$ cat config.mk
export PLATFORM = ihp-sg13g2
export DESIGN_NAME = fifo_access_arbiter
export DESIGN_NICKNAME = d
export VERILOG_FILES = /design/src/rtl/fifo_access_arbiter.sv
export SDC_FILE = /design/constraint.sdc
export NUM_CORES = 1
export LEC_CHECK = 0
export BUFFER_PORTS_ARGS = -buffer_cell sg13g2_buf_2
export CORE_UTILIZATION = 40
export CTS_CLUSTER_SIZE = 8
export DETAILED_ROUTE_END_ITERATION = 8
export PLACE_DENSITY = 0.69
export SLEW_MARGIN = 20
export SYNTH_ARGS = -nofsm -noshare
export SYNTH_HDL_FRONTEND = slang
export SYNTH_SLANG_ARGS = --single-unit
$ cat constraint.sdc
create_clock -name clk -period 1.6 [get_ports clk]
set_input_delay 0.16 -clock clk [delete_from_list [all_inputs] [get_ports clk]]
set_output_delay 0.16 -clock clk [all_outputs]
set_load 0.005 [all_outputs]
$ cat src/rtl/fifo_access_arbiter.sv
`default_nettype none
// ============================================================================
// Module   : fifo_access_arbiter
// Purpose  : Shares a single DATA_W x DEPTH FIFO between NUM_REQ producers and
//            one consumer. Producers are served round-robin with a limit on
//            consecutive pushes per grant. Push and pop are never issued in the
//            same cycle, and an internal occupancy count stops a push to a full
//            FIFO or a pop from an empty one.
// Ports    : clk        - clock, rising edge
//            rst        - asynchronous reset, active low
//            en         - arbiter enable, forwarded registered as fifo_en
//            req/wdata  - producer requests and data (slice i = producer i)
//            gnt        - one-hot, combinational: slice taken at this edge
//            pop_req    - consumer wants one word
//            pop_ack    - combinational: pop issued at this edge
//            fifo_en/fifo_push/fifo_pop/fifo_din - registered FIFO controls
//            level      - occupancy count, 0..DEPTH
//            stall_cnt  - stall statistics
// Options  : FIFO_ACCESS_ARB_STATS_EN - when defined, stall_cnt counts cycles
//            with a pending request, en high and no grant (saturating).
//            When undefined, stall_cnt is tied to zero.
// Revision : 1.0 - initial release
// ============================================================================
module fifo_access_arbiter #(
    parameter int NUM_REQ   = 4,
    parameter int DATA_W    = 8,
    parameter int DEPTH     = 16,
    parameter int MAX_BURST = 4
) (
    input  logic                        clk,
    input  logic                        rst,
    input  logic                        en,
    input  logic [NUM_REQ-1:0]          req,
    input  logic [NUM_REQ*DATA_W-1:0]   wdata,
    output logic [NUM_REQ-1:0]          gnt,
    input  logic                        pop_req,
    output logic                        pop_ack,
    output logic                        fifo_en,
    output logic                        fifo_push,
    output logic                        fifo_pop,
    output logic [DATA_W-1:0]           fifo_din,
    output logic [$clog2(DEPTH+1)-1:0]  level,
    output logic [15:0]                 stall_cnt
);

    localparam int c_ptr_w  = (NUM_REQ > 1) ? $clog2(NUM_REQ) : 1;
    localparam int c_scan_w = c_ptr_w + 1;
    localparam int c_lvl_w  = $clog2(DEPTH + 1);
    localparam int c_cnt_w  = $clog2(MAX_BURST + 1);

    typedef enum logic [0:0] {
        ST_IDLE  = 1'b0,
        ST_BURST = 1'b1
    } state_t;

    state_t               state_q, state_d;
    logic [c_ptr_w-1:0]   owner_q, owner_d;
    logic [c_ptr_w-1:0]   rr_ptr_q, rr_ptr_d;
    logic [c_cnt_w-1:0]   burst_cnt_q, burst_cnt_d;
    logic [c_lvl_w-1:0]   level_q, level_d;
    logic                 prio_q, prio_d;       // 0: pop wins next conflict
    logic                 fifo_en_q, fifo_en_d;
    logic                 fifo_push_q, fifo_push_d;
    logic                 fifo_pop_q, fifo_pop_d;
    logic [DATA_W-1:0]    fifo_din_q, fifo_din_d;

    logic [c_scan_w-1:0]  w_scan;
    logic [c_ptr_w-1:0]   w_cand;
    logic                 w_found;
    logic [c_ptr_w-1:0]   w_owner;
    logic                 w_has_owner;
    logic                 w_push_elig;
    logic                 w_pop_elig;
    logic                 w_conflict;
    logic                 w_pop_win;
    logic                 w_push_win;
    logic [c_cnt_w-1:0]   w_cnt_inc;

    function automatic logic [c_ptr_w-1:0] inc_ptr(input logic [c_ptr_w-1:0] p);
        return (p == c_ptr_w'(NUM_REQ - 1)) ? '0 : p + 1'b1;
    endfunction

    // First requester at or after rr_ptr, cyclic.
    always_comb begin
        w_cand  = rr_ptr_q;
        w_found = 1'b0;
        w_scan  = '0;
        for (int k = 0; k < NUM_REQ; k++) begin
            w_scan = {1'b0, rr_ptr_q} + c_scan_w'(k);
            if (w_scan >= c_scan_w'(NUM_REQ)) begin
                w_scan = w_scan - c_scan_w'(NUM_REQ);
            end
            if (!w_found && req[w_scan[c_ptr_w-1:0]]) begin
                w_found = 1'b1;
                w_cand  = w_scan[c_ptr_w-1:0];
            end
        end
    end

    // In IDLE the candidate is granted in the same cycle it is chosen, so a
    // hand-over between owners costs no bubble. Both combinational outputs
    // are gated by rst so they read 0 while reset is held.
    always_comb begin
        w_has_owner = (state_q == ST_BURST) || (en && (|req));
        w_owner     = (state_q == ST_BURST) ? owner_q : w_cand;
        w_push_elig = rst && w_has_owner && req[w_owner] && en &&
                      (level_q < c_lvl_w'(DEPTH));
        w_pop_elig  = rst && pop_req && en && (level_q != '0);
        w_conflict  = w_push_elig && w_pop_elig;
        w_pop_win   = w_pop_elig && (!w_push_elig || !prio_q);
        w_push_win  = w_push_elig && !w_pop_win;
        gnt         = '0;
        if (w_push_win) begin
            gnt[w_owner] = 1'b1;
        end
        pop_ack     = w_pop_win;
        w_cnt_inc   = burst_cnt_q + c_cnt_w'(w_push_win);
    end

    always_comb begin
        state_d     = state_q;
        owner_d     = owner_q;
        rr_ptr_d    = rr_ptr_q;
        burst_cnt_d = burst_cnt_q;
        case (state_q)
            ST_IDLE: begin
                if (en && (|req)) begin
                    if (w_cnt_inc == c_cnt_w'(MAX_BURST)) begin
                        // Single-word burst: done already, stay idle.
                        rr_ptr_d    = inc_ptr(w_cand);
                        burst_cnt_d = '0;
                    end else begin
                        state_d     = ST_BURST;
                        owner_d     = w_cand;
                        burst_cnt_d = w_cnt_inc;
                    end
                end
            end
            ST_BURST: begin
                if (!req[owner_q] || !en || (w_cnt_inc == c_cnt_w'(MAX_BURST))) begin
                    state_d     = ST_IDLE;
                    rr_ptr_d    = inc_ptr(owner_q);
                    burst_cnt_d = '0;
                end else begin
                    burst_cnt_d = w_cnt_inc;
                end
            end
            default: begin
                state_d = ST_IDLE;
            end
        endcase

        level_d     = level_q + c_lvl_w'(w_push_win) - c_lvl_w'(w_pop_win);
        prio_d      = w_conflict ? !prio_q : prio_q;
        fifo_en_d   = en;
        fifo_push_d = w_push_win;
        fifo_pop_d  = w_pop_win;
        fifo_din_d  = w_push_win ? wdata[w_owner*DATA_W +: DATA_W] : fifo_din_q;
    end

    always_ff @(posedge clk or negedge rst) begin
        if (!rst) begin
            state_q     <= ST_IDLE;
            owner_q     <= '0;
            rr_ptr_q    <= '0;
            burst_cnt_q <= '0;
            level_q     <= '0;
            prio_q      <= 1'b0;
            fifo_en_q   <= 1'b0;
            fifo_push_q <= 1'b0;
            fifo_pop_q  <= 1'b0;
            fifo_din_q  <= '0;
        end else begin
            state_q     <= state_d;
            owner_q     <= owner_d;
            rr_ptr_q    <= rr_ptr_d;
            burst_cnt_q <= burst_cnt_d;
            level_q     <= level_d;
            prio_q      <= prio_d;
            fifo_en_q   <= fifo_en_d;
            fifo_push_q <= fifo_push_d;
            fifo_pop_q  <= fifo_pop_d;
            fifo_din_q  <= fifo_din_d;
        end
    end

    assign fifo_en   = fifo_en_q;
    assign fifo_push = fifo_push_q;
    assign fifo_pop  = fifo_pop_q;
    assign fifo_din  = fifo_din_q;
    assign level     = level_q;

`ifdef FIFO_ACCESS_ARB_STATS_EN
    logic [15:0] stall_cnt_q, stall_cnt_d;

    always_comb begin
        stall_cnt_d = stall_cnt_q;
        if ((|req) && en && !(|gnt) && (stall_cnt_q != 16'hFFFF)) begin
            stall_cnt_d = stall_cnt_q + 16'd1;
        end
    end

    always_ff @(posedge clk or negedge rst) begin
        if (!rst) begin
            stall_cnt_q <= '0;
        end else begin
            stall_cnt_q <= stall_cnt_d;
        end
    end

    assign stall_cnt = stall_cnt_q;
`else
    assign stall_cnt = '0;
`endif

endmodule
`default_nettype wire

-- Yosys cells after proc, flatten, opt, wreduce, memory -nomap -nowiden
Index checks and enable logic that the tools add are counted.
W data, S select, Z words.
- ROM bits: 0
- register bits: 25
- bits in latches: 0
- output and inout port bits: 37
- RAM bits: 0
- memories: 0
- $add $sub $neg: 12
- muxes and demuxes: 41
- $mul: 0
- eq/ne operators: 6
- divide/modulo/power cells: 0
- shift operators: 1
- bitwise logic cells: 2
- reductions and logical operators: 31
- $lt $le $gt $ge: 12
- operators with widths (operator ; count):
    $shiftx A32 B6 Y8 ; 1
    $mux W2 ; 14
    $lt A2 B3 Y1 const B ; 6
    $logic_and A1 B1 Y1 ; 15
    $mux W1 ; 13
    $bmux W1 S2 ; 6
    $ge A3 B3 Y1 const B ; 3
    $mux W3 ; 3
    $logic_not A1 Y1 ; 8
    $sub A2 B1 Y2 const B ; 4
    $add A2 B2 Y3 const B ; 2
    $pmux W3 S2 ; 1
    $reduce_and A3 Y1 ; 2
    $add A5 B1 Y5 ; 1
    $lt A5 B5 Y1 const B ; 1
    $reduce_bool A5 Y1 ; 1
    $sub A5 B1 Y5 ; 1
    $add A2 B1 Y2 const B ; 2
    $eq A2 B2 Y1 const B ; 2
    $logic_or A1 B1 Y1 ; 4
    $mux W4 ; 1
    $ne A2 B2 Y1 const B ; 2
    $pmux W2 S2 ; 1
    $reduce_or A4 Y1 ; 1
    other kinds (9) ; 10

-- Depth between registers and ports, before layout
Gate-level depths: netlist of the first run.
- word-level depth: 30
- gate-level depth with buffers: 10
- gate-level depth less buffers: 8

-- Worst setup path after synthesis of the first run
No wires, ideal clock.
- kind: reg2reg
- start: register rr_ptr_q[1]
- end: register rr_ptr_q[0]
- stages on the path, launching flop included: 10
- data arrival time: 1.308 ns
- buffers on the path: 1
- clock period less this slack: 1.431 ns
- path slack: 0.169 ns
- cells stage by stage: dfrbpq_1 -> buf_8 -> nor2b_1 -> a22oi_1 -> a21o_1 -> a221oi_1 -> a21o_2 -> inv_2 -> mux2_1 -> mux2_1
- cells in the longest elaborated chain, start to end: 30
- RTL lines (item ; RTL line ; source):
    start: declaration ; 58 ; logic [c_ptr_w-1:0] rr_ptr_q, rr_ptr_d;
    start signal: assignment ; 176 ; rr_ptr_q <= rr_ptr_d;
    branches (longest 13 deep; another with $add A2 B1 Y3) ; n/a ;
    $mux W2 (*) ; 93 ; if (!w_found && req[w_scan[c_ptr_w-1:0]]) begin
    $mux W2 ; 105 ; w_owner = (state_q == ST_BURST) ? owner_q : w_cand;
    $bmux W1 S2 ; 106 ; w_push_elig = rst && w_has_owner && req[w_owner] && en &&
    $mux W1 (not written as such) ; 106 ;
    $logic_and A1 B1 Y1 (3 in series) ; 106 ;
    $logic_not A1 Y1 ; 110 ; w_pop_win = w_pop_elig && (!w_push_elig || !prio_q);
    $logic_or A1 B1 Y1 ; 110 ;
    $logic_and A1 B1 Y1 ; 110 ;
    $logic_not A1 Y1 ; 111 ; w_push_win = w_push_elig && !w_pop_win;
    $logic_and A1 B1 Y1 ; 111 ;
    $add A3 B1 Y3 ; 117 ; w_cnt_inc = burst_cnt_q + c_cnt_w'(w_push_win);
    $eq A3 B3 Y1 ; 128, 140 ;
    $logic_or A1 B1 Y1 ; 140 ; if (!req[owner_q] || !en || (w_cnt_inc == c_cnt_w'(MAX_BURST))) begin
    $ne A2 B1 Y1 (no line) ; n/a ;
    $reduce_and A3 Y1 (no line) ; n/a ;
Every way passes the cells marked *. The select of a mux whose other input is x is not followed.
A chain may end at the register's enable or synchronous reset.

-- Worst setup path after layout of the first run
- start: register rr_ptr_q[1]
- end: output port pop_ack
- cells in the longest elaborated chain, start to end: 23
- RTL lines (item ; RTL line ; source):
    branches (longest 13 deep; another with $add A2 B1 Y3) ; n/a ;
    $mux W2 (*) ; 93 ;
    $mux W2 (*) ; 105 ;
    $bmux W1 S2 (*) ; 106 ;
    $mux W1 (not written as such) (*) ; 106 ;
    $logic_and A1 B1 Y1 (*) (3 in series) ; 106 ;
    $logic_not A1 Y1 (*) ; 110 ;
    $logic_or A1 B1 Y1 (*) ; 110 ;
    $logic_and A1 B1 Y1 (*) ; 110 ;
    end: declaration ; 37 ; output logic pop_ack,
Marked as above.

==> results.cfg, run 1 <==
[setup_path]
end_kind = output pin
critical_path_class = reg2out
reg2reg_slack_ns = 0.02
startpoint = rr_ptr_q[1]
r2r-end = rr_ptr_q[1]
crit_required_ns = 1.44
worst-path-max-fanout = 5
critPathLaunchType = register
r2r-start = rr_ptr_q[1]
rr_worst_depth = 11
cp.arrival_ns = 1.44
crit_end = pop_ack

[logic_synthesis]
seq_area_frac_synth = 0.374
ys_types = 32
syn_inst = 201
yosysMostFrequentCell = dfrbpq_1
ys.flop_type = dfrbpq_1
syn_area_per_cell_sq_um = 16.3
synthTopCellsByArea = dfrbpq_1 (37%), mux4_1 (10%), mux2_1 (9.4%), buf_1 (4.4%), nor2_1 (3.1%)
syn_area_sq_um = 3270
yosysTopAreaCell = dfrbpq_1
synthDominantCellAreaShare = 0.374
netlist_top_cells_count = dfrbpq_1 (25), buf_1 (20), mux2_1 (17)
ys_seq_elements = 25
yosys_warnings = 1

[floorplanning]
rows = 23
fp.dieH_um = 125
well_tap_count = 0
initial_utilization = 0.419
core_sq_um = 7800
die_area_sq_um = 15700
die_x_um = 125
ios = 77

[detailed_routing]
post-route-drc-count = 0
dr.pass1.iters = 4
via_per_inst = 5.62
drtIter0Drc = 108
ant_nets = 0
routedWlPerCell_um = 24.4
routed_wl_mm = 7.36
vias = 1691

[power_and_ir_drop]
max-vdd-ir-drop_v = 0.00483
p_leak_nw = 250
intPower_mw = 2.19
power_density_nw_per_um2 = 739
p_seq_frac = 0.433
power.share.clock = 0.083
switching_power_mw = 0.924
p_comb_frac = 0.484
swShare = 0.296

[placement]
port_buffers = 60
dp_hpwl_mm = 5.83
place_congestion = 0.557

[final_layout]
multi_input_area_sq_um = 1820
area_growth_pct = 28.9
postLayoutCoreUtil = 0.541
ff_latch_area_sq_um = 1230
num-fill-cells = 436
antenna_cells = 0
nets = 340
drive_above_1_share = 0.292

[timing]
rsz0062_at_grt = yes
finalHoldViolCount = 0
finalSetupViolations = 0
worst_slew_pin_slew_ns = 0.213
maxSlewViolCount = 0
hold_ws_ns = 0.0962
slew_headroom = 0.915
drv_fanout = 0
finClkSkew_ns = 0.00333
min_period_ns = 1.60
fmax_mhz = 626
min_period_over_period = 0.999

[clocking]
clkSinkCount = 25
cts_tree = done
clkTransAtPathRegs_ns = 0.05
cts_buffers = 5
clk_latency_ns = 0.20
cts-root-buf = buf_4
cts.htree.levels = 2
clockBufferDepth = 2

[global_route]
grt_pass1_vias = 1749
use_metal2 = 0.164
metal4_usage = 0
grt_max_degree = 9
busiest_layer = Metal2
grt.total_usage = 0.0633
grt_pass1_wl_mm = 11.2
grt_remaining_overflow = 0
antenna_found_initial = 0
grt_util_metal3 = 0.0973

[job]
drv_cap = 0

[min_path]
worstHoldPathType = in2reg

[outcome]
status = finished, final reports clean
registers in the layout, indices dropped and copies added, names as in the netlist:
| name | cells |
|---|---|
| fifo_push | 1 |
| fifo_en | 1 |
| prio_q | 1 |
| burst_cnt_q | 3 |
| fifo_pop | 1 |
| level | 5 |
| fifo_din | 8 |
| rr_ptr_q | 2 |
| state_q | 1 |
| owner_q | 2 |
logic make-up after synthesis:
logic type / share of synthesized area
mux: 0.199
buf+inv: 0.0832
flops: 0.374
compound gates: 0.124
simple gates: 0.191
xor+xnor: 0.0266
other cells: 0.00222
metrics by stage:
| stage | std cells | TNS [ns] | setup WS, ns | cell area, sq um | power, mW |
|---|---|---|---|---|---|
| 6_report | 301 | 0 | 0.00206 | 4220 | 3.12 |
| 5_1_grt | 301 | -0.678 | -0.0992 | 4220 | 3.30 |
| 4_1_cts | 291 | 0 | 0.0106 | 4110 | 3.03 |
| 3_5_place_dp | 276 | 0 | 0.0428 | 3910 | 2.68 |
| 3_3_place_gp | 276 | 0 | 0.0559 | 3910 | 2.66 |
| 2_1_floorplan | 216 | 0 | 0.169 | 3380 | 2.30 |
worst max-delay path, stage by stage, from the launching register on:
cell,delay (ns)
dfrbpq_2,0.22
buf_8,0.09
nand2_2,0.04
a22oi_1,0.15
nand4_1,0.20
and3_1,0.13
a221oi_1,0.13
buf_2,0.11
and2_1,0.09
buf_2,0.08
final cells by class:
class / instances / share of cell area
inverters: 14 / 0.0198
multi-input cells: 138 / 0.432
tie cells: 16 / 0.0275
repair buffers: 100 / 0.209
clock buffers: 5 / 0.0172
flip-flops and latches: 25 / 0.291
clock inverters: 3 / 0.00387
power groups by stage:
stage               sequential (mW)  combinational [mW]  clock (mW)
floorplan                      1.30               0.995           0
global placement               1.35                1.31           0
detailed placement             1.35                1.33           0
CTS                            1.35                1.41       0.269
global route                   1.37                1.64       0.294
finish                         1.35                1.51       0.259
how the worst min path moves through the flow:
stage,start,end,cells after the start
finish,en,fifo_en,1
CTS,en,fifo_en,1
global placement,level[2],level[2],1
detailed placement,burst_cnt_q[2],burst_cnt_q[2],2
global route,en,fifo_en,1
floorplan,en,fifo_en,0
per-layer routing:
layer,up-vias,share of wire,wire [um]
Metal5,-,0,0
Metal4,0,0.026,194
Metal3,44,0.43,3190
Metal2,736,0.54,3980
Metal1,911,-,-
cell usage in the layout, fill, tap and decap left out, drive strengths merged, types with 5 or more instances in the layout:
cell type  synthesis  layout
mux2              17      17
nor2              14      14
nand2             11      11
dfrbpq            25      25
xnor2              6       6
buf               23     105
nor3               5       5
mux4               9       9
a22oi              6       6
tielo              1      16
and3               8       8
nor2b              6       6
a21oi             10      10
a21o               7       7
o21ai             11      11
inv               14      17
nand3              5       5
timing repair:
action,CTS,global route
hold buffers,0,0
pin swaps,6,14
endpoints found under the setup margin,3,18
setup buffers,7,10
resized for setup,11,9
Note: power is estimated with default switching activity, not from simulation.
==> inputs of run 2 (changes only) <==
Settings changed: CTS_BUF_LIST from default to sg13g2_buf_2, PLACE_DENSITY 0.69 to default, PLACE_DENSITY_LB_ADDON from default to 0.25.
==> results.cfg, run 2 (synthesis gave the netlist of run 1 again) <==
[outcome]
status = finished, violations left
violations = setup timing

[floorplanning]
initial_utilization = 0.419
well_tap_count = 0
die_area_sq_um = 15700
die_x_um = 125
ios = 77
fp.dieH_um = 125
core_sq_um = 7800
rows = 23

[power_and_ir_drop]
max-vdd-ir-drop_v = 0.00920
p_seq_frac = 0.430
power_mw = 3.12
power_density_nw_per_um2 = 725
switching_power_mw = 0.915
p_comb_frac = 0.505
swShare = 0.294
intPower_mw = 2.20
p_leak_nw = 246
power.share.clock = 0.065

[timing]
fmax_mhz = 603
worst_slew_pin_slew_ns = 0.227
worst_slack_ns = -0.0589
finClkSkew_ns = 0.00640
drv_fanout = 0
slew_headroom = 0.909
min_period_ns = 1.66
finalSetupViolations = 7
min_period_over_period = 1.04
finalHoldViolCount = 0
rsz0062_at_grt = yes
hold_ws_ns = 0.0840
maxSlewViolCount = 0

[setup_path]
critPathLaunchType = register
rr_worst_depth = 11
worst-path-max-fanout = 6
cp.arrival_ns = 1.50
r2r-end = rr_ptr_q[0]
crit_required_ns = 1.44
end_kind = output pin
reg2reg_slack_ns = -0.05
r2r-start = rr_ptr_q[1]
critical_path_class = reg2out

[final_layout]
antenna_cells = 0
nets = 344
postLayoutCoreUtil = 0.551
layout_commonest_cell = buf_2
final_cell_mix = buf_2 (69), buf_1 (33), dfrbpq_1 (21), mux2_1 (16), tielo (16)
area_growth_pct = 31.3
drive_above_1_share = 0.298
finalInstanceArea_sq_um = 4300
largest_reg_flops = 8

[clocking]
cts-hold-fix-buffers = 0
cts.htree.levels = 2
clockBufferDepth = 2
cts_buffers = 5
clkTransAtPathRegs_ns = 0.08
clkSinkCount = 25
cts_tree = done
clk_latency_ns = 0.20
cts-root-buf = buf_2

[min_path]
hold_depth = 1
holdPathEnd = fifo_en
worstHoldPathType = in2reg
hp-start = en

[placement]
port_buffers = 60
place_area_sq_um = 3920
place_congestion = 0.571
dpl_worst_slack_ns = 0.0286
dp_hpwl_mm = 5.82

[detailed_routing]
routed_wl_mm = 7.49
via_per_inst = 5.63
wl_metal4_um = 124
dr.pass1.iters = 4
drtIter0Drc = 114
wirelength_metal2_mm = 3.96
post-route-drc-count = 0
wl_metal3_mm = 3.40
routedWlPerCell_um = 24.6
vias = 1717
ant_nets = 0

[global_route]
grt_pass1_wl_mm = 11.3
grt.total_usage = 0.0642
grt_pass1_vias = 1784
antenna_found_initial = 0
grt_max_degree = 9
grt_remaining_overflow = 0

[job]
drv_cap = 0
[run 2: cell types whose count changed in the layout (fill, tap and decap cells not counted), sizes merged]
cell / delta
buf: +4
[run 2: final cells by class]
class / count / area [sq um]
clock buffer: 5 / 45.4
timing repair buffer: 104 / 1010
fill: 437 / 3510
clock inverter: 3 / 16.3
multi-input combinational: 138 / 1800
sequential: 25 / 1230
inverter: 14 / 83.5
tie: 16 / 116
[run 2: worst max-delay path, cell delays in order, from the launching register on]
cell and delay, ns:
dfrbpq_2 0.24, buf_8 0.09, nand2_1 0.05, a22oi_1 0.14, and3_1 0.18, a221oi_1 0.10, a21o_2 0.20, inv_4 0.04
buf_16 0.07, and3_1 0.11, buf_2 0.08
[run 2: worst max path at each step]
stage	startpoint	endpoint	slack, ns	cells after the start
after floorplan	rr_ptr_q[1]	rr_ptr_q[0]	0.17	9
after global placement	req[0]	rr_ptr_q[1]	0.05	9
after detailed placement	req[1]	fifo_din[6]	0.03	9
after CTS	rr_ptr_q[1]	gnt[0]	-0.01	10
after global routing	rr_ptr_q[1]	gnt[0]	-0.16	10
final	rr_ptr_q[1]	gnt[0]	-0.06	10
[run 2: through the flow]
stage,TNS [ns],std cells
floorplan,0,216
global placement,0,275
detailed placement,0,275
CTS,-0.0218,296
global route,-1.22,305
finish,-0.279,305
[run 2: power groups by stage]
stage / Sequential [mW] / Clock [mW] / Combinational, mW
floorplan: 1.30 / 0 / 0.995
global placement: 1.34 / 0 / 1.33
detailed placement: 1.35 / 0 / 1.34
CTS: 1.33 / 0.210 / 1.47
global route: 1.37 / 0.233 / 1.72
finish: 1.34 / 0.203 / 1.57
[run 2: repair_timing]
item | 4_1_cts | 5_1_grt
pin swaps | 9 | 14
setup endpoints to repair | 3 | 22
setup buffers | 13 | 12
endpoints found under the hold margin | 0 | 0
gates resized for setup | 13 | 15
[run 2: layer usage]
metal,part of all wire,vias up,track usage
Metal2,0.53,762,0.154
Metal5,0.0012,-,0
Metal4,0.017,2,0
Metal1,-,921,-
Metal3,0.45,32,0.108
==> inputs of run 3 (changes only) <==
==> constraint.sdc (replaced) <==
create_clock -name clk -period 1.6 [get_ports clk]
set_input_delay 0.32 -clock clk [delete_from_list [all_inputs] [get_ports clk]]
set_output_delay 0.32 -clock clk [all_outputs]
set_load 0.005 [all_outputs]
==> results.cfg, run 3 (synthesis gave the netlist of run 1 again) <==
[outcome]
status = finished, violations left
violations = setup timing

[timing]
min_period_ns = 1.71
finalSetupViolations = 4
rsz0062_at_grt = yes
finalHoldViolCount = 0
drv_fanout = 0
hold_ws_ns = 0.313
slew_headroom = 0.912
maxSlewViolCount = 0
worst_slack_ns = -0.107
worst_slew_pin_slew_ns = 0.221
fmax_mhz = 586
min_period_over_period = 1.07
finClkSkew_ns = 0.00732

[final_layout]
drive_above_1_share = 0.298
area_growth_pct = 36.3
nets = 368
antenna_cells = 0
finalInstanceArea_sq_um = 4460
postLayoutCoreUtil = 0.571
layout_commonest_cell = buf_2
final_cell_mix = buf_2 (73), buf_1 (53), dfrbpq_1 (22), tielo (16)
finalNonFillerCells = 329
largest_reg_flops = 8

[global_route]
grt_remaining_overflow = 0
grt_pass1_wl_mm = 11.7
grt_pass1_vias = 1882
antenna_found_initial = 0
grt_max_degree = 9
grt.total_usage = 0.0665

[clocking]
clkTransAtPathRegs_ns = 0.07
cts-hold-fix-buffers = 0
clockBufferDepth = 2
cts.htree.levels = 2
cts_tree = done
clk_latency_ns = 0.21
cts-root-buf = buf_2
clkSinkCount = 25
cts_buffers = 5

[floorplanning]
die_x_um = 125
well_tap_count = 0
ios = 77
initial_utilization = 0.419
rows = 23
fp.dieH_um = 125
die_area_sq_um = 15700
core_sq_um = 7800

[power_and_ir_drop]
power.share.clock = 0.063
p_leak_nw = 234
switching_power_mw = 0.930
intPower_mw = 2.25
p_comb_frac = 0.517
swShare = 0.292
max-vdd-ir-drop_v = 0.00515
power_density_nw_per_um2 = 713
p_seq_frac = 0.420

[detailed_routing]
post-route-drc-count = 0
via_per_inst = 5.40
vias = 1777
ant_nets = 0
routedWlPerCell_um = 23.1
dr.pass1.iters = 4
routed_wl_mm = 7.60
drtIter0Drc = 103

[min_path]
worstHoldPathType = reg2reg
hp-start = level[3]

[setup_path]
crit_required_ns = 1.28
critical_path_class = in2out
worst_path_most_repeated_cell = buf_2
r2r-start = rr_ptr_q[1]
critPathLaunchType = primary input
crit_family = compound AO/OA/AOI/OAI gates
startpoint = req[1]
cp.arrival_ns = 1.39
slowest_stage = a221oi_1
slowest_delay_ns = 0.18
critPathBufInv = 4
crit_path_cell_trace = buf_2, buf_2, nor2_1, a22oi_1, and3_2, buf_1, a21o_1, a221oi_1, and2_2, buf_2
end_kind = output pin
worst-path-max-fanout = 5

[placement]
place_area_sq_um = 4160
placed_cells = 305
dp_hpwl_mm = 6.25
dpl_worst_slack_ns = -0.121
place_congestion = 0.553
port_buffers = 60

[job]
drv_cap = 0
-- run 3: layout make-up --
class	count	area, sq um
fillers	449	3340
clock buffers	5	45.4
tie cells	16	116
inverters	14	83.5
flip-flops and latches	25	1230
clock inverters	3	16.3
repair buffers	128	1160
multi-input cells	138	1810
-- run 3: repair_timing --
action / 4_1_cts / 5_1_grt
endpoints found under the hold margin: 0 / 0
setup endpoints to repair: 5 / 27
pin swaps: 11 / 18
setup buffers: 10 / 10
resized for setup: 9 / 20
-- run 3: metrics by stage --
step	power [mW]	setup TNS [ns]
global route	3.40	-0.993
CTS	3.07	-0.281
finish	3.18	-0.326
detailed placement	2.80	-1.66
global placement	2.78	-1.22
floorplan	2.31	0
-- run 3: final timing paths --
| path | end | slack, ns | cells after the start |
|---|---|---|---|
| hold / removal | level[3] | 0.31 | 1 |
| max in group asynchronous | fifo_din[2] | 0.64 | 4 |
| setup / recovery | pop_ack | -0.11 | 10 |
| hold reg to reg | level[3] | 0.31 | 1 |
| min in group asynchronous | level[4] | 0.49 | 2 |
| setup reg to reg | state_q | 0.10 | 10 |
-- run 3: per-layer routing --
metal	GRT usage	wire, um	up-vias
Metal5	0	0	-
Metal3	0.109	3350	32
Metal4	0.00182	162	0
Metal1	-	-	967
Metal2	0.162	4080	778
-- run 3: power by group through the flow --
stage / Clock, mW / Sequential, mW / Combinational (mW)
after CTS: 0.212 / 1.33 / 1.52
after floorplan: 0 / 1.30 / 1.01
after global routing: 0.237 / 1.36 / 1.80
final: 0.201 / 1.34 / 1.65
after global placement: 0 / 1.35 / 1.43
after detailed placement: 0 / 1.35 / 1.45
